==> config.mk <==
export PLATFORM = ihp-sg13g2
export DESIGN_NAME = sva_until_monitor_flat
export DESIGN_NICKNAME = d
export VERILOG_FILES = /design/src/rtl/sva_until_if.sv /design/src/rtl/sva_until_monitor.sv /design/src/flat_wrapper.sv
export SDC_FILE = /design/constraint.sdc
export NUM_CORES = 1
export LEC_CHECK = 0
export BUFFER_PORTS_ARGS = -buffer_cell sg13g2_buf_2
export CAP_MARGIN = 20
export CELL_PAD_IN_SITES_DETAIL_PLACEMENT = 1
export CELL_PAD_IN_SITES_GLOBAL_PLACEMENT = 1
export CORE_AREA = 24 24 87 90
export CTS_CLUSTER_DIAMETER = 100
export DETAILED_ROUTE_END_ITERATION = 7
export DIE_AREA = 0 0 111 114
export PLACE_DENSITY = 0.66
export SLEW_MARGIN = 25
export SYNTH_ARGS = -nofsm -noshare
export SYNTH_HDL_FRONTEND = slang
export SYNTH_SLANG_ARGS = --single-unit
==> constraint.sdc <==
create_clock -name clk -period 0.8 [get_ports clk]
set_input_delay 0.08 -clock clk [delete_from_list [all_inputs] [get_ports clk]]
set_output_delay 0.08 -clock clk [all_outputs]
set_load 0.03 [all_outputs]
==> src/rtl/sva_until_if.sv <==
// Stimulus and result bundle for the until-family operator monitor.
interface sva_until_if #(
    parameter int unsigned CNT_W = 4
) ();
    logic             start;
    logic             a;
    logic             b;
    logic             eot;
    logic             pass;
    logic             fail;
    logic [CNT_W-1:0] pass_cnt;
    logic [CNT_W-1:0] fail_cnt;
    logic [CNT_W-1:0] pending;
    logic             ended;
    logic             overflow;

    modport master (
        output start, a, b, eot,
        input  pass, fail, pass_cnt, fail_cnt, pending, ended, overflow
    );

    modport slave (
        input  start, a, b, eot,
        output pass, fail, pass_cnt, fail_cnt, pending, ended, overflow
    );
endinterface

==> src/rtl/sva_until_monitor.sv <==
// Runtime monitor for until / s_until / until_with / s_until_with obligations.
// All open obligations see the same future inputs, so they are tracked as a
// single count and resolve together.
module sva_until_monitor #(
    parameter int unsigned MODE  = 0,
    parameter int unsigned CNT_W = 4
) (
    input  logic        clk,
    input  logic        rst_n,
    sva_until_if.slave  bus
);
    localparam int unsigned LIVE_W  = CNT_W + 1;
    localparam logic [CNT_W-1:0] CNT_MAX = '1;
    localparam bit OP_WITH   = (MODE >= 2);
    localparam bit OP_STRONG = (MODE == 1) || (MODE == 3);

    typedef enum logic [1:0] {
        IDLE  = 2'd0,
        WAIT  = 2'd1,
        ENDED = 2'd2
    } state_t;

    state_t           state_q, state_d;
    logic [CNT_W-1:0] pending_q, pending_d;
    logic [CNT_W-1:0] pass_cnt_q, pass_cnt_d;
    logic [CNT_W-1:0] fail_cnt_q, fail_cnt_d;
    logic             pass_q, fail_q;
    logic             overflow_q, overflow_d;

    logic              pass_cond_c;
    logic              fail_cond_c;
    logic              res_pass_c;
    logic              res_fail_c;
    logic [LIVE_W-1:0] live_c;
    logic [CNT_W-1:0]  live_sat_c;

    // Operator verdict for this cycle's inputs, shared by every live obligation.
    always_comb begin
        pass_cond_c = OP_WITH ? (bus.a & bus.b) : bus.b;
        fail_cond_c = ~pass_cond_c & ~bus.a;
        res_pass_c  = pass_cond_c | (~pass_cond_c & ~fail_cond_c & bus.eot & ~OP_STRONG);
        res_fail_c  = fail_cond_c | (~pass_cond_c & ~fail_cond_c & bus.eot & OP_STRONG);
        live_c      = LIVE_W'(pending_q) + LIVE_W'(bus.start);
        live_sat_c  = (live_c > LIVE_W'(CNT_MAX)) ? CNT_MAX : live_c[CNT_W-1:0];
    end

    // Next-state, pending count and resolution counts.
    always_comb begin
        state_d    = state_q;
        pending_d  = pending_q;
        pass_cnt_d = '0;
        fail_cnt_d = '0;
        overflow_d = overflow_q;
        case (state_q)
            IDLE, WAIT: begin
                if (live_c != '0) begin
                    if (res_pass_c || res_fail_c) begin
                        pass_cnt_d = res_pass_c ? live_sat_c : '0;
                        fail_cnt_d = res_fail_c ? live_sat_c : '0;
                        pending_d  = '0;
                        if (live_c > LIVE_W'(CNT_MAX)) begin
                            overflow_d = 1'b1;
                        end
                    end else if (bus.start && (pending_q == CNT_MAX)) begin
                        overflow_d = 1'b1;
                    end else begin
                        pending_d = live_c[CNT_W-1:0];
                    end
                end
                if (bus.eot) begin
                    state_d   = ENDED;
                    pending_d = '0;
                end else begin
                    state_d = (pending_d != '0) ? WAIT : IDLE;
                end
            end
            ENDED: begin
                pending_d = '0;
            end
            default: begin
                state_d   = IDLE;
                pending_d = '0;
            end
        endcase
    end

    // State and output registers; reset discards open obligations silently.
    always_ff @(posedge clk) begin
        if (!rst_n) begin
            state_q    <= IDLE;
            pending_q  <= '0;
            pass_cnt_q <= '0;
            fail_cnt_q <= '0;
            pass_q     <= 1'b0;
            fail_q     <= 1'b0;
            overflow_q <= 1'b0;
        end else begin
            state_q    <= state_d;
            pending_q  <= pending_d;
            pass_cnt_q <= pass_cnt_d;
            fail_cnt_q <= fail_cnt_d;
            pass_q     <= (pass_cnt_d != '0);
            fail_q     <= (fail_cnt_d != '0);
            overflow_q <= overflow_d;
        end
    end

    assign bus.pass     = pass_q;
    assign bus.fail     = fail_q;
    assign bus.pass_cnt = pass_cnt_q;
    assign bus.fail_cnt = fail_cnt_q;
    assign bus.pending  = pending_q;
    assign bus.ended    = (state_q == ENDED);
    assign bus.overflow = overflow_q;
endmodule
==> src/flat_wrapper.sv <==
// flat-port wrapper written by rule: the top's interface ports become plain ports
module sva_until_monitor_flat 
#(
    parameter int unsigned MODE  = 0,
    parameter int unsigned CNT_W = 4
)
  (clk, rst_n, bus_start, bus_a, bus_b, bus_eot, bus_pass, bus_fail, bus_pass_cnt, bus_fail_cnt, bus_pending, bus_ended, bus_overflow);
  sva_until_if #(.CNT_W(CNT_W)) bus_i ();
  input  logic clk;
  input  logic rst_n;
  input wire logic [$bits(bus_i.start)-1:0] bus_start;
  input wire logic [$bits(bus_i.a)-1:0] bus_a;
  input wire logic [$bits(bus_i.b)-1:0] bus_b;
  input wire logic [$bits(bus_i.eot)-1:0] bus_eot;
  output wire logic [$bits(bus_i.pass)-1:0] bus_pass;
  output wire logic [$bits(bus_i.fail)-1:0] bus_fail;
  output wire logic [$bits(bus_i.pass_cnt)-1:0] bus_pass_cnt;
  output wire logic [$bits(bus_i.fail_cnt)-1:0] bus_fail_cnt;
  output wire logic [$bits(bus_i.pending)-1:0] bus_pending;
  output wire logic [$bits(bus_i.ended)-1:0] bus_ended;
  output wire logic [$bits(bus_i.overflow)-1:0] bus_overflow;
  assign bus_i.start = bus_start;
  assign bus_i.a = bus_a;
  assign bus_i.b = bus_b;
  assign bus_i.eot = bus_eot;
  assign bus_pass = bus_i.pass;
  assign bus_fail = bus_i.fail;
  assign bus_pass_cnt = bus_i.pass_cnt;
  assign bus_fail_cnt = bus_i.fail_cnt;
  assign bus_pending = bus_i.pending;
  assign bus_ended = bus_i.ended;
  assign bus_overflow = bus_i.overflow;
  sva_until_monitor #(.MODE(MODE), .CNT_W(CNT_W)) u_core (.clk(clk), .rst_n(rst_n), .bus(bus_i));
endmodule
-- After elaboration in Yosys (flattened, before gate mapping)
Index checks and enable logic that the tools add are counted.
- flip-flop bits (word level): 17
- bits of input ports: 6
- output and inout bits: 16
- word-level logic and storage cells: 52
- add/subtract/negate cells: 1
- $lt $le $gt $ge: 1
- equal/unequal tests: 4
- multiplexer cells: 19
- bitwise logic cells: 9
- reduce and logical (&&, ||, !) cells: 11
- operators with widths (cell ; number):
    $mux 4 ; 13
    $reduce_bool 4->1 ; 3
    $add 4x1->5 ; 1
    $gt 5x4->1 const B ; 1
    $not 1->1 ; 5
    $reduce_bool 5->1 ; 1
    $eq 4x4->1 const B ; 1
    $mux 1 ; 4
    $pmux 2 s2 ; 1
    $reduce_and 4->1 ; 1
    $and 1x1->1 ; 3
    $reduce_or 3->1 ; 1
    $eq 2x1->1 const B ; 1
    $eq 2x2->1 const B ; 1
    $logic_not 2->1 ; 1
    $mux 2 ; 1
    $ne 2x2->1 const B ; 1
    $reduce_bool 2->1 ; 1
    $reduce_or 2->1 ; 1
    $logic_and 1x1->1 ; 1
    $logic_or 1x1->1 ; 1
    $or 1x1->1 ; 1

-- Longest topological paths before layout
Gate-level depths: netlist of run 1.
- depth after elaboration: 14
- mapped depth: 3
- depth with buffers taken out: 3

-- Least setup slack after synthesis of run 1
No wires, ideal clock.
- kind: register to register
- from: register u_core.pending_q[1] (netlist: u_core.bus.pending[1])
- to: register u_core.fail_cnt_q[2] (netlist: u_core.bus.fail_cnt[2])
- setup time: 117 ps
- data arrival time: 723 ps
- required time: 683 ps
- setup slack: -40 ps
- cell stages (with the launch flop): 4
- path buffers: 0
- period minus slack after synthesis: 840 ps
- cell sequence: dfrbpq_1 -> and3_1 -> mux2_1 -> and2_1
- cells in the longest elaborated chain, start to end: 7
- elaborated cells on any way between the ends: 8
- classes of those cells: add/sub: 1; order compare: 1; mux: 5; reduce/logical: 1
- RTL lines (element ; line ; RTL):
    from (decl) ; sva_until_monitor.sv:24 ; logic [CNT_W-1:0] pending_q, pending_d;
    from (signal assigned) ; sva_until_monitor.sv:99 ; pending_q <= pending_d;
    $add 4x1->5 (*) ; sva_until_monitor.sv:43 ; live_c = LIVE_W'(pending_q) + LIVE_W'(bus.start);
    $gt 5x4->1 ; sva_until_monitor.sv:44 ; live_sat_c = (live_c > LIVE_W'(CNT_MAX)) ? CNT_MAX : live_c[CNT_W-1:0];
    $mux 4 ; sva_until_monitor.sv:44 ;
    $mux 4 ; sva_until_monitor.sv:59 ; fail_cnt_d = res_fail_c ? live_sat_c : '0;
    $mux 4 ; sva_until_monitor.sv:57 ; if (res_pass_c || res_fail_c) begin
    $mux 4 (*) ; sva_until_monitor.sv:56 ; if (live_c != '0) begin
    $mux 4 (*) ; sva_until_monitor.sv:54 ; case (state_q)
    to (signal assigned) ; sva_until_monitor.sv:101 ; fail_cnt_q <= fail_cnt_d;
    to (decl) ; sva_until_monitor.sv:26 ; logic [CNT_W-1:0] fail_cnt_q, fail_cnt_d;
Mark *: on every way between the ends. The rest lies on a longest branch, timed or not.
A chain may end at the register's enable or synchronous reset.

-- Final worst setup path of run 1
- from: register u_core.pending_q[1] (netlist: u_core.bus.pending[1])
- to: register u_core.pass_cnt_q[2] (netlist: u_core.bus.pass_cnt[2])
- cells in the longest elaborated chain, start to end: 7
- elaborated cells on any way between the ends: 8
- classes of those cells: add/sub: 1; order compare: 1; mux: 5; reduce/logical: 1
- RTL lines (element ; line ; RTL):
    $add 4x1->5 (*) ; sva_until_monitor.sv:43 ;
    $gt 5x4->1 ; sva_until_monitor.sv:44 ;
    $mux 4 ; sva_until_monitor.sv:44 ;
    $mux 4 ; sva_until_monitor.sv:58 ; pass_cnt_d = res_pass_c ? live_sat_c : '0;
    $mux 4 ; sva_until_monitor.sv:57 ;
    $mux 4 (*) ; sva_until_monitor.sv:56 ;
    $mux 4 (*) ; sva_until_monitor.sv:54 ;
    to (signal assigned) ; sva_until_monitor.sv:100 ; pass_cnt_q <= pass_cnt_d;
    to (decl) ; sva_until_monitor.sv:25 ; logic [CNT_W-1:0] pass_cnt_q, pass_cnt_d;
Marked as above.

==> reports/results.txt, run 1 <==
WL final - 2530 µm
number of global-route vias before repair - 561
power density cells - 936 nW/µm²
Sum Neg Setup Slack - 0 ns
crit-path cells - and3_2 > mux2_1 > and2_1
synthesized cell area - 1240 µm²
Total GRT Usage - 0.0306
Tcrit/Tclk final - 0.966
Crit path arrival time - 0.85 ns
Worst Skew - 0.00837 ns
initial core utilization - 0.326
Pre-Repair DR Iteration Count - 4
Residual DRC - 0
CTS Root Cell - buf_2
#FFs+latches synth - 17
P_leak - 127 nW
cell count after placement - 101
synth unique cells - 17
global-route wire length before repair - 3790 µm
row count - 16
final setup fails - 0
Hold Crit Class - primary input to flop
clock buffer depth - 2
H-Tree Depth - 2
final hold vios - 0
Least-Margin Pin Slew - 0.172 ns
grt ovf - 0
sequential-to-total area share from yosys stat - 0.672
routed vias - 510
WL/cell - 22.4 µm
Reg clk slew, reported paths - 0.06 ns
# Max-Cap Violations - 0
initial DRC count - 29
initial antenna violation count - 0
VDD IR max - 4.52 mV
Setup crit end kind - flop
clock network latency to the later pin of the worst-skew pair - 0.19 ns
Setup CP Type - flop to flop
Post-Syn Instances - 60
Rel. slew slack - 0.931
number of I/O port buffers - 21
Detailed Place HPWL - 2030 µm
largest net degree at the start of global routing - 8
Worst Path Required - 0.87 ns
Layout area overhead - 36.7%
Die Height - 114 µm
Synth Warn # - 1
Ports - 22
max incr delay on CP - 0.21 ns
Detail Route Antenna Nets - 0
CP max-delay cell - dfrbpq_2
Core ar. - 3800 µm²
Non-Filler Instances - 113
crit start category - flop
total CTS buffers - 5
Finished Cell Area - 1690 µm²
Vias/cell - 4.51
Final min period - 0.773 ns
pins over their fanout limit - 0
FMAX - 1.29 GHz
nets - 118
n_taps - 0
die area - 12700 µm²
Slew Limit Fails - 0
share of layout cells above drive strength 1 - 0.319
n_diodes - 0
RSZ-0062 raised after global routing - yes
FILL cells - 273
Post-DP Area - 1580 µm²
GPL Wtd Cong - 0.500
Sink Count - 17
Synth Area per Inst - 20.7 µm²
CTS tree - done
CP Max Fanout - 4
die width - 111 µm
outcome - finished clean
reg2reg setup slack - 0.03 ns
sequential cells by signal (all words and copies together) (netlist names):
| signal | count |
|---|---|
| u_core.bus.pending | 4 |
| u_core.bus.overflow | 1 |
| u_core.bus.pass | 1 |
| u_core.state_q | 2 |
| u_core.bus.fail_cnt | 4 |
| u_core.bus.pass_cnt | 4 |
| u_core.bus.fail | 1 |
power by group:
group	internal [mW]	total, mW	switching, mW
combinational	0.0393	0.0920	0.0527
clock	0.135	0.334	0.198
sequential	1.16	1.16	0.00261
worst paths after layout:
kind | from | end | cells after the start
max | u_core.bus.pending[1]$_SDFF_PP0_ | u_core.bus.pass_cnt[2]$_SDFF_PN0_ | 3
min | rst_n | u_core.bus.overflow$_SDFFE_PN0P_ | 3
max reg2reg | u_core.bus.pending[1]$_SDFF_PP0_ | u_core.bus.pass_cnt[2]$_SDFF_PN0_ | 3
min reg2reg | u_core.bus.overflow$_SDFFE_PN0P_ | u_core.bus.overflow$_SDFFE_PN0P_ | 2
synthesized netlist by cell type:
library cell | count | area share
nand4_1 | 1 | 0.0088
nor4_2 | 1 | 0.018
nor2b_1 | 7 | 0.051
and2_1 | 11 | 0.081
a21oi_1 | 7 | 0.051
nor2_1 | 3 | 0.018
mux2_1 | 1 | 0.015
inv_1 | 4 | 0.018
nand2_1 | 1 | 0.0059
dfrbpq_1 | 17 | 0.67
tiehi | 1 | 0.0059
nand2b_1 | 1 | 0.0073
nor3_1 | 1 | 0.0073
and3_1 | 1 | 0.010
nor3_2 | 1 | 0.013
nand3_1 | 1 | 0.0073
nand2b_2 | 1 | 0.012
cells in the final DEF (no fill, tap or decap), drive strengths merged:
cell type	count
nor3	2
nand4	1
nand2b	2
inv	7
a21oi	7
and2	11
nor2	3
nand2	1
tiehi	17
mux2	1
nor2b	7
and3	1
nor4	1
dfrbpq	17
buf	34
nand3	1
logic make-up after synthesis:
group | synth area share
and+or+nand+nor | 0.239
DFF | 0.672
AOI/OAI and AO/OA | 0.0512
buffers and inverters | 0.0176
muxes | 0.0146
other | 0.00586
per-stage QoR:
step | hold slack, ns | power [mW] | worst slack (ns) | util
2_1_floorplan | 0.171 | 1.23 | 0.0248 | -
3_3_place_gp | 0.258 | 1.26 | 0.0332 | 0.416
3_5_place_dp | 0.257 | 1.26 | 0.0111 | 0.416
4_1_cts | 0.0438 | 1.59 | 0.00149 | 0.433
5_1_grt | 0.0470 | 1.64 | -0.0850 | 0.446
6_report | 0.0557 | 1.59 | 0.0274 | 0.446
worst max-delay path, delay by kind of cell, from the launching register on:
kind             cells  cell delay, ns
AND/OR/NAND/NOR      2            0.26
flip-flops           1            0.21
multiplexers         1            0.19
cell type report:
| class | instances | area, µm² | area share |
|---|---|---|---|
| clock buffer | 5 | 45.4 | 0.0268 |
| sequential | 17 | 838 | 0.495 |
| timing repair buffer | 29 | 265 | 0.156 |
| clock inverter | 3 | 16.3 | 0.00964 |
| inverter | 4 | 21.8 | 0.0128 |
| tie | 17 | 123 | 0.0728 |
| multi-input combinational | 38 | 385 | 0.227 |
repair_timing:
action | 4_1_cts | 5_1_grt
pin swaps | 0 | 3
setup buffers | 0 | 4
setup endpoints to repair | 3 | 18
hold buffers | 0 | 0
resized for setup | 2 | 4
layer usage:
metal / GRT usage / wire (µm) / share of wire / up-vias
Metal1: - / - / - / 295
Metal4: 0 / 28 / 0.011 / 0
Metal3: 0.0463 / 1000 / 0.40 / 7
Metal2: 0.0806 / 1500 / 0.59 / 208
Metal5: 0 / 0 / 0 / -
Note: power is estimated with default switching activity, not from simulation.
==> inputs of run 2 (changes only) <==
ABC_AREA = 1   (was default)
PLACE_DENSITY = 0.67   (was 0.66)
==> run 2 against run 1 <==
The run now ends with negative setup slack unresolved. Critical path depth increased by 2. Cell count increased by 6.2%. Critical endpoint is now u_core.bus.fail_cnt[0]$_SDFF_PN0_. Clock skew increased by 0.0036 ns. Combinational power decreased by 5.1%. Final area increased by 2.5%. Sequential cell count unchanged. Clock power increased by 1%.
==> reports/results.txt, run 2 <==
VDD IR max - 5.01 mV
failing checks - negative setup slack
CP Max Fanout - 4
count leader, synth - nor2_1
Final min period - 0.829 ns
row count - 16
Hold Buf Count CTS - 0
Final Core Density - 0.457
CP delay by family, top - simple AND/OR/NAND/NOR gates
switching part of the total power - 0.166
CP max-delay cell - dfrbpq_2
Crit path arrival time - 0.90 ns
initial DRC count - 45
ys flop type - dfrbpq_1
Setup CP Type - flop to flop
fin worst setup slack - -0.0291 ns
number of I/O port buffers - 21
Post-Syn Instances - 69
global-route wire length before repair - 4110 µm
Reg power frac - 0.732
outcome - complete, but fails checks
area leader, netlist - dfrbpq_1
RSZ-0062 raised after global routing - yes
FMAX - 1.21 GHz
initial antenna violation count - 0
CTS Root Cell - buf_2
Reg clk slew, reported paths - 0.07 ns
P_int - 1.32 mW
WL/cell - 22.1 µm
FF+latch area - 836 µm²
clock power share - 0.213
total CTS buffers - 5
Ports - 22
Least-Margin Pin Slew - 0.170 ns
# Max-Cap Violations - 0
share of layout cells above drive strength 1 - 0.400
clock buffer depth - 2
pins over their fanout limit - 0
Pre-Repair DR Iteration Count - 2
crit-path cells - nand2_2 > nor2b_2 > nand3_1 > and2_2 > nor2_2
P_sw - 0.264 mW
#FFs+latches synth - 17
final setup fails - 9
Hold Crit Class - primary input to flop
Synth Warn # - 1
Worst Path Required - 0.87 ns
Non-Filler Instances - 120
crit start category - flop
Synth Area per Inst - 18.1 µm²
Sink Count - 17
die area - 12700 µm²
power density cells - 914 nW/µm²
commonest non-fill, non-tap cells in the layout - buf_2, tiehi, dfrbpq_1, inv_1, nor2_2
Buf/Inv on CP - 0
n_diodes - 0
Setup crit end kind - flop
H-Tree Depth - 2
Metal3 WL - 922 µm
Layout area overhead - 38.9%
synth top area cells - dfrbpq_1, nor2_1, inv_1, nor2b_1, nand2_1
Logic pwr share - 0.055
Tcrit/Tclk final - 1.04
nets - 125
Detail Route Antenna Nets - 0
Hold Worst Slack - 0.0552 ns
max incr delay on CP - 0.22 ns
number of global-route vias before repair - 586
Worst Skew - 0.0119 ns
die width - 111 µm
CTS tree - done
routed vias - 510
final hold vios - 0
synth unique cells - 17
Core ar. - 3800 µm²
routed length on Metal4 - 11 µm
P_leak - 125 nW
synthesized cell area - 1250 µm²
cell count after placement - 106
sequential-to-total area share from yosys stat - 0.666
Detailed Place HPWL - 1990 µm
Synth top area share - 0.666
clock network latency to the later pin of the worst-skew pair - 0.20 ns
Vias/cell - 4.25
Residual DRC - 0
Rel. slew slack - 0.932
Sum Neg Setup Slack - -0.150 ns
GPL Wtd Cong - 0.492
Slew Limit Fails - 0
grt ovf - 0
area occupied by multi-input gates - 399 µm²
commonest non-fill, non-tap cell in the layout - buf_2
largest net degree at the start of global routing - 6
Total GRT Usage - 0.0324
Setup WS pre-CTS - -0.0311 ns
Die Height - 114 µm
Post-synth top cells - nor2_1, dfrbpq_1, inv_1
n_taps - 0
WL Metal2 - 1720 µm
FILL cells - 280
WL final - 2660 µm
initial core utilization - 0.329
run 2: cells by family (layout without fill, tap and decap cells):
logic type                after synthesis  after routing  synth area share
and+or+nand+nor                        34             34             0.224
DFF                                    17             17             0.666
buffers and inverters                  11             46            0.0479
AOI/OAI and AO/OA                       3              3            0.0218
xor gates and xnor gates                3              3            0.0348
other                                   1             17           0.00581
run 2: final timing paths:
check | cells past startpoint | startpoint | slack (ns) | end
setup / recovery | 5 | u_core.bus.pending[0]$_SDFF_PP0_ | -0.03 | u_core.bus.fail_cnt[0]$_SDFF_PN0_
hold / removal | 3 | rst_n | 0.06 | u_core.bus.overflow$_SDFFE_PN0P_
setup reg to reg | 5 | u_core.bus.pending[0]$_SDFF_PP0_ | -0.03 | u_core.bus.fail_cnt[0]$_SDFF_PN0_
hold reg to reg | 2 | u_core.bus.overflow$_SDFFE_PN0P_ | 0.30 | u_core.bus.overflow$_SDFFE_PN0P_
run 2: per-stage QoR:
| stage | cell area [µm²] | power, mW |
|---|---|---|
| after floorplan | 1370 | 1.23 |
| after global placement | 1560 | 1.26 |
| after detailed placement | 1560 | 1.26 |
| after CTS | 1700 | 1.59 |
| after global routing | 1740 | 1.66 |
| final | 1740 | 1.59 |
run 2: metal layers:
metal	part of all wire	global-route usage	up-vias
Metal2	0.65	0.0964	205
Metal5	0	0	-
Metal4	0.0041	0	0
Metal3	0.35	0.0409	2
Metal1	-	-	303
run 2: power groups by stage:
stage	clock (mW)	sequential, mW	combinational, mW
after global routing	0.398	1.16	0.0993
after detailed placement	0	1.18	0.0774
after floorplan	0	1.19	0.0413
after global placement	0	1.18	0.0763
final	0.339	1.16	0.0873
after CTS	0.353	1.16	0.0809
run 2: what timing repair did:
action / CTS / global route
gates resized for setup: 7 / 10
setup endpoints to repair: 12 / 17
hold endpoints to repair: 0 / 0
pin swaps: 1 / 2
gates cloned: 0 / 0
setup buffers: 5 / 1
run 2: layout make-up:
cell class / count / area share
clock inverter: 3 / 0.00940
multi-input combinational: 40 / 0.230
inverter: 11 / 0.0376
clock buffer: 5 / 0.0261
sequential: 17 / 0.482
timing repair buffer: 27 / 0.144
tie: 17 / 0.0711
run 2: worst register-to-register path: stages (launching register included):
cell and delay (ns):
dfrbpq_2 0.22, nand2_2 0.06, nor2b_2 0.06, nand3_1 0.16, and2_2 0.16, nor2_2 0.05
==> inputs of run 3 (changes only) <==
HOLD_SLACK_MARGIN = 0.1   (was default)
SKIP_CTS_REPAIR_TIMING = 1   (was default)
==> run 3 against run 2 <==
Core utilization rose by 1.1 points. Global-route usage down 0.26 points. Critical path type unchanged. The flow still finishes with violations (negative setup slack). Largest cell class unchanged. Sequential share of layout area down 1.2 points. Wire length increased by 3.2%.
==> reports/results.txt, run 3 (same netlist as run 2, synthesis figures left out) <==
outcome - complete, but fails checks
failing checks - negative setup slack
commonest non-fill, non-tap cells in the layout - buf_2, tiehi, dfrbpq_1, inv_1
routed length on Metal4 - 0 µm
power density cells - 899 nW/µm²
Final Core Density - 0.468
crit-path cells - nand2_2 > nor2b_2 > nand3_1 > and2_2 > nor2_1
clock buffer depth - 2
fin worst setup slack - -0.0879 ns
Vias/cell - 4.46
Worst Path Required - 0.87 ns
number of I/O port buffers - 21
global-route wire length before repair - 3800 µm
Worst Skew - 0.0111 ns
max incr delay on CP - 0.21 ns
WL/cell - 21.9 µm
P_leak - 120 nW
CP max-delay cell - dfrbpq_2
nets - 130
cell count after placement - 106
WL Metal2 - 1720 µm
number of stages on the worst setup path - 5
Sink Count - 17
Setup WS pre-CTS - -0.0311 ns
WL final - 2740 µm
Core ar. - 3800 µm²
initial core utilization - 0.329
Buf/Inv on CP - 0
grt ovf - 0
final setup fails - 13
Crit path arrival time - 0.96 ns
die width - 111 µm
area occupied by multi-input gates - 392 µm²
FMAX - 1.13 GHz
Reg clk slew, reported paths - 0.06 ns
Setup crit end kind - flop
number of global-route vias before repair - 564
crit start category - flop
Slew Limit Fails - 0
Residual DRC - 0
Ports - 22
GPL Wtd Cong - 0.492
H-Tree Depth - 2
clock network latency to the later pin of the worst-skew pair - 0.20 ns
Metal3 WL - 1020 µm
Detail Route Antenna Nets - 0
Detailed Place HPWL - 1990 µm
share of layout cells above drive strength 1 - 0.352
Rel. slew slack - 0.928
Die Height - 114 µm
n_taps - 0
Sum Neg Setup Slack - -0.593 ns
CP Max Fanout - 4
largest net degree at the start of global routing - 6
Non-Filler Instances - 125
gr busiest metal - Metal2
commonest non-fill, non-tap cell in the layout - buf_2
CP endpoint - u_core.bus.pass_cnt[0]$_SDFF_PN0_
Tcrit/Tclk final - 1.11
GR Util Metal2 - 0.0845
Total GRT Usage - 0.0297
routed vias - 557
CP startpoint - u_core.bus.pending[0]$_SDFF_PP0_
Hold Worst Slack - 0.182 ns
Setup CP Type - flop to flop
row count - 16
Metal3 usage - 0.0406
Least-Margin Pin Slew - 0.182 ns
CTS tree - done
die area - 12700 µm²
Hold Crit Class - primary input to flop
initial DRC count - 39
RSZ-0062 raised after global routing - yes
CP delay by family, top - simple AND/OR/NAND/NOR gates
total CTS buffers - 5
final hold vios - 0
FF+latch area - 836 µm²
Pre-Repair DR Iteration Count - 4
# Max-Cap Violations - 0
Final min period - 0.888 ns
reg2reg setup slack - -0.09 ns
VDD IR max - 4.94 mV
Reg2Reg Depth - 5
pins over their fanout limit - 0
FILL cells - 285
initial antenna violation count - 0
n_diodes - 0
CTS Root Cell - buf_2
RR Endpoint - u_core.bus.pass_cnt[0]$_SDFF_PN0_
Layout area overhead - 42.4%
Critical R2R Launch - u_core.bus.pending[0]$_SDFF_PP0_
GR Layer Usage Metal4 - 0
==> run 3: worst min path at each step <==
| stage | to | startpoint | cells past startpoint | slack, ns |
|---|---|---|---|---|
| 2_1_floorplan | u_core.state_q[1]$_SDFFE_PN0N_ | rst_n | 2 | 0.18 |
| 3_3_place_gp | u_core.state_q[1]$_SDFFE_PN0N_ | rst_n | 3 | 0.26 |
| 3_5_place_dp | u_core.bus.overflow$_SDFFE_PN0P_ | rst_n | 3 | 0.27 |
| 4_1_cts | u_core.bus.overflow$_SDFFE_PN0P_ | rst_n | 3 | 0.05 |
| 5_1_grt | u_core.bus.fail$_SDFF_PN0_ | bus_b | 5 | 0.18 |
| 6_report | u_core.bus.fail$_SDFF_PN0_ | bus_b | 5 | 0.18 |
==> run 3: area by class of cell <==
type	instances	area share
Sequential cell	17	0.470
Inverter	11	0.0357
Tie cell	17	0.0693
Multi-Input combinational cell	40	0.220
Timing Repair Buffer	32	0.170
Clock buffer	5	0.0255
Clock inverter	3	0.00917
==> run 3: report_power, final <==
part / switching, mW / internal, mW
Clock: 0.208 / 0.135
Combinational: 0.0574 / 0.0377
Sequential: 0.00345 / 1.16
==> run 3: per-layer routing <==
metal   vias up  part of all wire
Metal1      312                 -
Metal5        -                 0
Metal2      245              0.63
Metal4        0                 0
Metal3        0              0.37
==> run 3: metrics by stage <==
stage	power, mW	area [µm²]
2_1_floorplan	1.23	1370
4_1_cts	1.59	1620
5_1_grt	1.67	1780
6_report	1.60	1780
3_5_place_dp	1.26	1560
3_3_place_gp	1.26	1560
==> run 3: worst reg2reg max path, delay by kind of cell, from the launching register on <==
family           cells  stage delay (ns)
and+or+nand+nor      5             0.55
DFF                  1             0.21
